## config.mk

```make
export PLATFORM = ihp-sg13g2
export DESIGN_NAME = button_event_gen
export DESIGN_NICKNAME = d
export VERILOG_FILES = /design/src/rtl/button_pkg.sv /design/src/rtl/button_debouncer.sv /design/src/rtl/button_event_gen.sv
export SDC_FILE = /design/constraint.sdc
export NUM_CORES = 1
export LEC_CHECK = 0
export BUFFER_PORTS_ARGS = -buffer_cell sg13g2_buf_2
export CORE_UTILIZATION = 61
export CTS_CLUSTER_DIAMETER = 30
export CTS_CLUSTER_SIZE = 8
export DETAILED_ROUTE_END_ITERATION = 12
export PLACE_DENSITY = 0.82
export SLEW_MARGIN = 40
export SYNTH_ARGS = -nofsm -noshare
export SYNTH_HDL_FRONTEND = slang
export SYNTH_HIERARCHICAL = 1
export SYNTH_SLANG_ARGS = --single-unit
```

## constraint.sdc

```tcl
create_clock -name clk -period 3.1 [get_ports clk]
set_input_delay 0.155 -clock clk [delete_from_list [all_inputs] [get_ports clk]]
set_output_delay 0.155 -clock clk [all_outputs]
set_load 0.02 [all_outputs]
```

## src/rtl/button_pkg.sv

```systemverilog
// rtl/button_pkg.sv - shared constants, FSM state encoding and counter sizing for button_event_gen
package button_pkg;

    localparam logic BTN_RELEASED = 1'b1;
    localparam logic BTN_PRESSED  = 1'b0;

    typedef logic [1:0] btn_state_t;

    localparam btn_state_t IDLE   = 2'd0;
    localparam btn_state_t HOLD   = 2'd1;
    localparam btn_state_t REPEAT = 2'd2;

    // Width needed to count 0..n-1, never less than one bit.
    function automatic int cnt_width(input int n);
        return (n <= 2) ? 1 : $clog2(n);
    endfunction

endpackage

```

## src/rtl/button_debouncer.sv

```systemverilog
// rtl/button_debouncer.sv - two-flop synchroniser, debounce counter and press strobe for one button
module button_debouncer
    import button_pkg::*;
#(
    parameter int DEBOUNCE_CYCLES = 500000
) (
    input  logic clk,
    input  logic reset,
    input  logic button,
    output logic held,
    output logic press
);

    localparam int CW = cnt_width(DEBOUNCE_CYCLES);
    localparam logic [CW-1:0] CNT_LAST = CW'(DEBOUNCE_CYCLES - 1);

    logic          sync1;
    logic          sync2;
    logic          stable;
    logic [CW-1:0] cnt;

    always_ff @(posedge clk) begin
        if (!reset) begin
            sync1  <= BTN_RELEASED;
            sync2  <= BTN_RELEASED;
            stable <= BTN_RELEASED;
            cnt    <= '0;
            press  <= 1'b0;
        end else begin
            sync1 <= button;
            sync2 <= sync1;
            press <= 1'b0;
            // Any return to the accepted level restarts the qualification window.
            if (sync2 == stable) begin
                cnt <= '0;
            end else if (cnt == CNT_LAST) begin
                stable <= sync2;
                cnt    <= '0;
                press  <= (sync2 == BTN_PRESSED);
            end else begin
                cnt <= cnt + CW'(1);
            end
        end
    end

    assign held = (stable == BTN_PRESSED);

endmodule

```

## src/rtl/button_event_gen.sv

```systemverilog
// rtl/button_event_gen.sv - push_inc/push_dec event generator; auto-repeat enabled by BUTTON_AUTO_REPEAT_EN
module button_event_gen
    import button_pkg::*;
#(
    parameter int DEBOUNCE_CYCLES = 500000,
    parameter int REPEAT_DELAY    = 25000000,
    parameter int REPEAT_PERIOD   = 5000000
) (
    input  logic clk,
    input  logic reset,
    input  logic button_inc,
    input  logic button_dec,
    output logic push_inc,
    output logic push_dec,
    output logic held_inc,
    output logic held_dec
);

    logic [1:0] raw;
    logic [1:0] held_v;
    logic [1:0] press_v;
    logic [1:0] pulse_r;
    logic       conflict;

    if (DEBOUNCE_CYCLES < 2 || REPEAT_DELAY < 2 || REPEAT_PERIOD < 2) begin : g_param_check
        $error("button_event_gen: timing parameters must be at least 2");
    end

    assign raw = {button_dec, button_inc};

    for (genvar c = 0; c < 2; c++) begin : g_ch
        btn_state_t state;
        logic       pulse;

        button_debouncer #(
            .DEBOUNCE_CYCLES(DEBOUNCE_CYCLES)
        ) u_debounce (
            .clk   (clk),
            .reset (reset),
            .button(raw[c]),
            .held  (held_v[c]),
            .press (press_v[c])
        );

`ifdef BUTTON_AUTO_REPEAT_EN
        localparam int RW = cnt_width((REPEAT_DELAY > REPEAT_PERIOD) ? REPEAT_DELAY : REPEAT_PERIOD);
        localparam logic [RW-1:0] DELAY_LAST  = RW'(REPEAT_DELAY - 1);
        localparam logic [RW-1:0] PERIOD_LAST = RW'(REPEAT_PERIOD - 1);

        logic [RW-1:0] rcnt;

        always_ff @(posedge clk) begin
            if (!reset) begin
                state <= IDLE;
                rcnt  <= '0;
                pulse <= 1'b0;
            end else begin
                pulse <= 1'b0;
                case (state)
                    IDLE: if (press_v[c]) begin
                        state <= HOLD;
                        rcnt  <= '0;
                        pulse <= 1'b1;
                    end
                    HOLD: if (!held_v[c]) begin
                        state <= IDLE;
                    end else if (rcnt == DELAY_LAST) begin
                        state <= REPEAT;
                        rcnt  <= '0;
                        pulse <= 1'b1;
                    end else begin
                        rcnt <= rcnt + RW'(1);
                    end
                    REPEAT: if (!held_v[c]) begin
                        state <= IDLE;
                    end else if (rcnt == PERIOD_LAST) begin
                        rcnt  <= '0;
                        pulse <= 1'b1;
                    end else begin
                        rcnt <= rcnt + RW'(1);
                    end
                    default: state <= IDLE;
                endcase
            end
        end
`else
        always_ff @(posedge clk) begin
            if (!reset) begin
                state <= IDLE;
                pulse <= 1'b0;
            end else begin
                pulse <= 1'b0;
                case (state)
                    IDLE: if (press_v[c]) begin
                        state <= HOLD;
                        pulse <= 1'b1;
                    end
                    HOLD: if (!held_v[c]) begin
                        state <= IDLE;
                    end
                    default: state <= IDLE;
                endcase
            end
        end
`endif

        assign pulse_r[c] = pulse;
    end

    // Both held, or both scheduled in one cycle (one releasing on this edge), is ambiguous: emit nothing.
    assign conflict = (&held_v) | (&pulse_r);

    assign push_inc = pulse_r[0] & ~conflict;
    assign push_dec = pulse_r[1] & ~conflict;
    assign held_inc = held_v[0];
    assign held_dec = held_v[1];

endmodule

```

==> out/qor.csv, run 1 <==
metric;value;unit
status;finished clean;
cts-root-buf;buf_4;
placed_area;0.004883;mm²
routed_wl;5.308;mm
fin_crit;1.737;ns
vias;1691;
grt_pass1_vias;1740;
layout_common_cells;50 x dfrbpq_1, 50 x tiehi, 26 x xnor2_1;
fp.dieW;121.4;µm
synth_seq_area_share;53.74;%
rsz0062_at_grt;no;
yosysTopAreaCell;dfrbpq_1;
nets;314;
avgViaCountPerCell;5.385;
diodes;0;
synth_area;0.004558;mm²
fillers;328;
cts_tree;built;
start_util;63.79;%
crit_start;g_ch[0].u_debounce/cnt[0]$_SDFF_PP0_;
crit_type;reg2reg;
place_ws;1.368;ns
clk_latency;0.22;ns
required;3.20;ns
clockBufferDepth;2;
layout-drive-gt1-share;12.74;%
peakVddDrop;2.723;mV
final_cells;314;
post_cts_resized;0;
taps;0;
finalHoldViolations;0;
totalPowerFinal;1.128;mW
yosysTopAreaCellShare;53.74;%
syn_inst;243;
synthTopCellsByArea;dfrbpq_1 54%, xnor2_1 8.3%, nor2_2 4.3%;
hp-start;button_dec;
clk_pin_slew;0.05;ns
die-area;0.01475;mm²
slew_violations;0;
worstMarginPinSlew;0.3190;ns
h-tree-depth;3;
p_leak;151.6;nW
setup_tns;0;ns
ant_nets;0;
portBuffers;7;
grt_usage;5.698;%
rows;22;
syn_area_per_cell;18.76;µm²
crit_fanout;8;
cts_setup_buffers;0;
dp.cells;299;
grt_start_max_net_pins;9;
clock-sinks;50;
coreArea;0.007145;mm²
ios;8;
drtIter0Drc;56;
post-dp-hpwl;4.006;mm
wl_per_cell;16.90;µm
fin_ws;1.363;ns
cts_buffers;9;
critPathLaunchType;flip-flop;
antenna_found_initial;0;
dieHeight;121.4;µm
synth-seq-cells;50;
post-route-util;70.62;%
cap_violations;0;
synth_cell_type_count;29;
ctsHoldBuffers;0;
arrival;1.84;ns
maxSlewHeadroom;87.28;%
firstDrtPassIters;4;
grt-ovfl-total;0;
period_share;56.02;%
clock.fmax;575.8;MHz
setup-violations-final;0;
p_per_area;223.6;mW/mm²
end_kind;flip-flop;
gp_congestion;0.4483;
grt_pass1_wl;9.309;mm
holdWs;0.08339;ns
fin_worst_skew;0.003864;ns
yosysWarnings;5;
synthToLayoutAreaGrowth;10.71;%
drv_fanout;0;
final_area;0.005046;mm²
hp-class;in2reg;
r2r_start;g_ch[0].u_debounce/cnt[0]$_SDFF_PP0_;
drc;0;
==> registers in the layout, summed over array words and instances, names as in the netlist <==
signal / flops
g_ch.u_debounce/sync1: 2
g_ch.state: 2
g_ch.u_debounce/stable: 2
g_ch.u_debounce/cnt: 38
g_ch.pulse: 2
g_ch.u_debounce/sync2: 2
g_ch.u_debounce/press: 2
==> critical path: stages (launching register included) <==
cell      delay (ns)
dfrbpq_1        0.26
nand4_1         0.26
or4_1           0.27
o21ai_1         0.28
buf_1           0.22
buf_1           0.25
nor2_1          0.08
==> final cells by class <==
| type | count | area (µm²) | share of cell area [%] |
|---|---|---|---|
| multi-input combinational | 172 | 1880 | 37.25 |
| clock inverter | 6 | 32.66 | 0.6472 |
| tie | 50 | 362.9 | 7.192 |
| sequential | 50 | 2449 | 48.54 |
| clock buffer | 9 | 130.6 | 2.589 |
| timing repair buffer | 17 | 136.1 | 2.697 |
| inverter | 10 | 54.43 | 1.079 |
==> worst paths after layout <==
kind                                                to  slack (ns)  depth (start not counted)
setup reg to reg  g_ch[0].u_debounce/cnt[7]$_SDFF_PP0_        1.36                          6
hold reg to reg    g_ch[0].u_debounce/press$_SDFF_PP0_        0.28                          1
hold / removal     g_ch[1].u_debounce/sync1$_SDFF_PN1_        0.08                          2
setup / recovery  g_ch[0].u_debounce/cnt[7]$_SDFF_PP0_        1.36                          6
==> layer usage <==
| layer | up-vias | global-route usage, % | wire length [µm] |
|---|---|---|---|
| Metal5 | - | 0 | 0 |
| Metal4 | 0 | 0 | 148 |
| Metal3 | 22 | 9.306 | 2442 |
| Metal2 | 721 | 14.02 | 2717 |
| Metal1 | 948 | - | - |
==> cells by family (layout without fill, tap and decap cells) <==
| family | count (synthesis) | count (layout) | share of synthesized area, % |
|---|---|---|---|
| compound gates | 12 | 12 | 2.866 |
| buf+inv | 18 | 42 | 4.538 |
| mux | 4 | 4 | 1.592 |
| simple gates | 122 | 122 | 25.96 |
| xor+xnor | 34 | 34 | 10.83 |
| other cells | 3 | 50 | 0.4777 |
| flops | 50 | 50 | 53.74 |
==> Yosys cell counts (all sizes together) <==
| cell | count |
|---|---|
| nor3 | 8 |
| dfrbpq | 50 |
| nand4 | 10 |
| mux2 | 4 |
| nand3 | 10 |
| a21oi | 6 |
| nor2b | 4 |
| nand2 | 12 |
| nor2 | 38 |
| xnor2 | 26 |
| buf | 8 |
| and4 | 2 |
| tiehi | 3 |
| xor2 | 8 |
| or2 | 2 |
| or4 | 4 |
| nand2b | 8 |
| o21ai | 6 |
| nor4 | 12 |
| nand3b | 2 |
| inv | 10 |
| or3 | 4 |
| and2 | 6 |
==> power by group <==
group	internal, mW	switching [mW]
registers	0.864	0.00150
logic	0.00405	0.0128
clock network	0.113	0.133
(Power assumes the default switching activity.)
==> run 2, diff against run 1 <==
--- a/config.mk
+++ b/config.mk
@@ -5,12 +5,13 @@
 export SDC_FILE = /design/constraint.sdc
 export NUM_CORES = 1
 export LEC_CHECK = 0
+export ABC_AREA = 1
 export BUFFER_PORTS_ARGS = -buffer_cell sg13g2_buf_2
-export CORE_UTILIZATION = 61
+export CORE_UTILIZATION = 60
 export CTS_CLUSTER_DIAMETER = 30
 export CTS_CLUSTER_SIZE = 8
 export DETAILED_ROUTE_END_ITERATION = 12
-export PLACE_DENSITY = 0.82
+export PLACE_DENSITY = 0.81
 export SLEW_MARGIN = 40
 export SYNTH_ARGS = -nofsm -noshare
 export SYNTH_HDL_FRONTEND = slang
==> constraint.sdc (replaced) <==
create_clock -name clk -period 1.75 [get_ports clk]
set_input_delay 0.0875 -clock clk [delete_from_list [all_inputs] [get_ports clk]]
set_output_delay 0.0875 -clock clk [all_outputs]
set_load 0.02 [all_outputs]
==> run 2 against run 1 <==
Via count grew 3.8%. Utilization up 3.1 points. Clock skew up 0.0013 ns. Register-to-register slack worse by 1.3 ns. Largest cell class unchanged.
==> out/qor.csv, run 2 <==
metric;value;unit;change
status;finished clean;;
cts_tree;built;;
arrival;1.77;ns;-0.07 ns
syn_area_per_cell;16.16;µm²;-14%
post-dp-hpwl;4.183;mm;+4.4%
grt-ovfl-total;0;;unchanged
fin_crit;1.657;ns;-0.08001 ns
synth_area;0.004137;mm²;-9.2%
p_leak;126.8;nW;-16%
synthToLayoutAreaGrowth;16.71;%;
avgViaCountPerCell;5.180;;-3.8%
setup-violations-final;0;;unchanged
portBuffers;7;;unchanged
synth-seq-cells;50;;unchanged
clock-sinks;50;;unchanged
period_share;94.67;%;+39 points
reg2regPathDepth;11;;+5
required;1.86;ns;-1.34 ns
worstPathCellList;nand3_1 -> nor3_2 -> nand4_1 -> buf_2 -> nor3_2 -> nand4_1 -> buf_2 -> nor3_2 -> nand3_1 -> nand2b_2 -> nor2b_2;;
grt_usage;6.011;%;+0.31 points
drv_fanout;0;;unchanged
routed_wl;5.665;mm;+6.7%
rows;21;;-4.5%
totalPowerFinal;2.002;mW;+77%
fin_worst_skew;0.005158;ns;+0.001294 ns
gp_congestion;0.4355;;-2.9%
dp.cells;313;;+4.7%
grt_pass1_vias;1691;;-2.8%
vias;1756;;+3.8%
largest-register;g_ch.u_debounce/cnt;;
cpLargestDelayFamily;simple AND/OR/NAND/NOR gates;;
clk_latency;0.23;ns;about the same
largest_reg_flops;38;;unchanged
ant_nets;0;;unchanged
clock.fmax;603.6;MHz;+4.8%
fin_ws;0.09329;ns;-1.270 ns
yosysWarnings;5;;unchanged
antenna_found_initial;0;;unchanged
nets;339;;+8.0%
place_ws;0.05666;ns;-1.312 ns
synth_top_flop_cell;dfrbpq_1;;
layout-drive-gt1-share;12.39;%;-0.35 points
post-synth-top-count-cell;dfrbpq_1;;
cts_buffers;9;;unchanged
fp.dieW;118.0;µm;-2.8%
crit_fanout;4;;-4
drc;0;;unchanged
wl_metal3;2.238;mm;-8.4%
final_cells;339;;+8.0%
peakVddDrop;3.296;mV;+21%
hp-class;in2reg;;
yosysTopAreaCell;dfrbpq_1;;
ios;8;;unchanged
h-tree-depth;3;;unchanged
grt_start_max_net_pins;9;;unchanged
start_util;63.12;%;-0.67 points
crit_slowest_cell;dfrbpq_1;;
worst-path-stages;11;;+5
grt_pass1_wl;9.338;mm;+0.31%
crit_buf_inv;2;;unchanged
synthTopCellsByCount;50 x dfrbpq_1, 46 x nor2_1, 42 x inv_1;;
path_common_cell;nor3_2;;
drtIter0Drc;142;;+150%
dieHeight;118.0;µm;-2.8%
coreArea;0.006554;mm²;-8.3%
end_kind;flip-flop;;
crit_type;reg2reg;;
syn_inst;256;;+5.3%
synth_cell_type_count;20;;-31%
cts-root-buf;buf_4;;
diodes;0;;unchanged
synthTopCellsByArea;dfrbpq_1 59%, nor2_1 8.1%, nor3_1 7.5%;;
clk_pin_slew;0.05;ns;about the same
wl_per_cell;16.71;µm;-1.1%
cap_violations;0;;unchanged
wl_metal2;3.252;mm;+20%
whs_path_depth;2;;unchanged
synth_seq_area_share;59.21;%;+5.5 points
taps;0;;unchanged
finalHoldViolations;0;;unchanged
clockBufferDepth;2;;unchanged
maxSlewHeadroom;93.37;%;+6.1 points
critPathLaunchType;flip-flop;;
route.metal4.wl;174;µm;+18%
holdWs;0.02149;ns;-0.06190 ns
p_per_area;414.6;mW/mm²;+85%
slew_violations;0;;unchanged
layout_common_cells;50 x dfrbpq_1, 50 x tiehi, 48 x inv_1;;
die-area;0.01393;mm²;-5.5%
max_stage_delay;0.22;ns;-0.06 ns
yosysTopAreaCellShare;59.21;%;+5.5 points
worstMarginPinSlew;0.1662;ns;-0.1529 ns
firstDrtPassIters;4;;unchanged
-- run 2: changes by cell type in the layout (fill, tap and decap cells not counted), sizes merged, moves of 5 or more --
cell and change:
inv +34, nor3 +32, xnor2 -26, nand2 +13, nor2 +12, nor4 -8, xor2 -8, and2 -6
buf +5
-- run 2: cells by family after synthesis --
kind of cell / share of synthesized area [%]
buffers and inverters: 6.228
AO/OA/AOI/OAI: 1.754
AND/OR/NAND/NOR: 32.28
other: 0.5263
flip-flops: 59.21
-- run 2: final cells by class --
class / count / area, µm²
sequential: 50 / 2449
fill: 298 / 1725
multi-input combinational: 157 / 1408
tie: 50 / 362.9
inverter: 44 / 243.1
timing repair buffer: 23 / 201.4
clock buffer: 9 / 130.6
clock inverter: 6 / 32.66
-- run 2: what timing repair did --
action,CTS,global route
setup endpoints to repair,0,8
gates resized for setup,0,0
setup buffers,0,10
hold endpoints to repair,0,1
hold buffers,0,1
-- run 2: path summary, 6_finish.rpt --
| kind | startpoint | end | slack (ns) |
|---|---|---|---|
| max | g_ch[1].u_debounce/cnt[0]$_SDFF_PP0_ | g_ch[1].u_debounce/cnt[18]$_SDFF_PP0_ | 0.09 |
| min | button_inc | g_ch[0].u_debounce/sync1$_SDFF_PN1_ | 0.02 |
| max reg2reg | g_ch[1].u_debounce/cnt[0]$_SDFF_PP0_ | g_ch[1].u_debounce/cnt[18]$_SDFF_PP0_ | 0.09 |
| min reg2reg | g_ch[0].u_debounce/sync1$_SDFF_PN1_ | g_ch[0].u_debounce/sync2$_SDFF_PN1_ | 0.27 |
-- run 2: power breakdown --
part	switching, mW	internal, mW	total, mW
clock network	0.240	0.200	0.440
registers	0.00129	1.53	1.53
logic	0.0230	0.00690	0.0299
total	0.265	1.74	2.00
-- run 2: stage by stage --
stage                     util [%]  setup TNS (ns)  instance area [µm²]
after floorplan                  -               0                 4478
after global placement       69.63               0                 4563
after detailed placement     69.63               0                 4563
after CTS                    72.12               0                 4727
after global routing         73.67        -0.06226                 4828
final                        73.67               0                 4828
-- run 2: per-layer routing --
metal / GRT usage [%] / share of wire [%] / vias to the layer above
Metal1: - / - / 968
Metal2: 16.75 / 57 / 747
Metal4: 0 / 3.1 / 0
Metal3: 8.380 / 40 / 41
Metal5: 0 / 0 / -
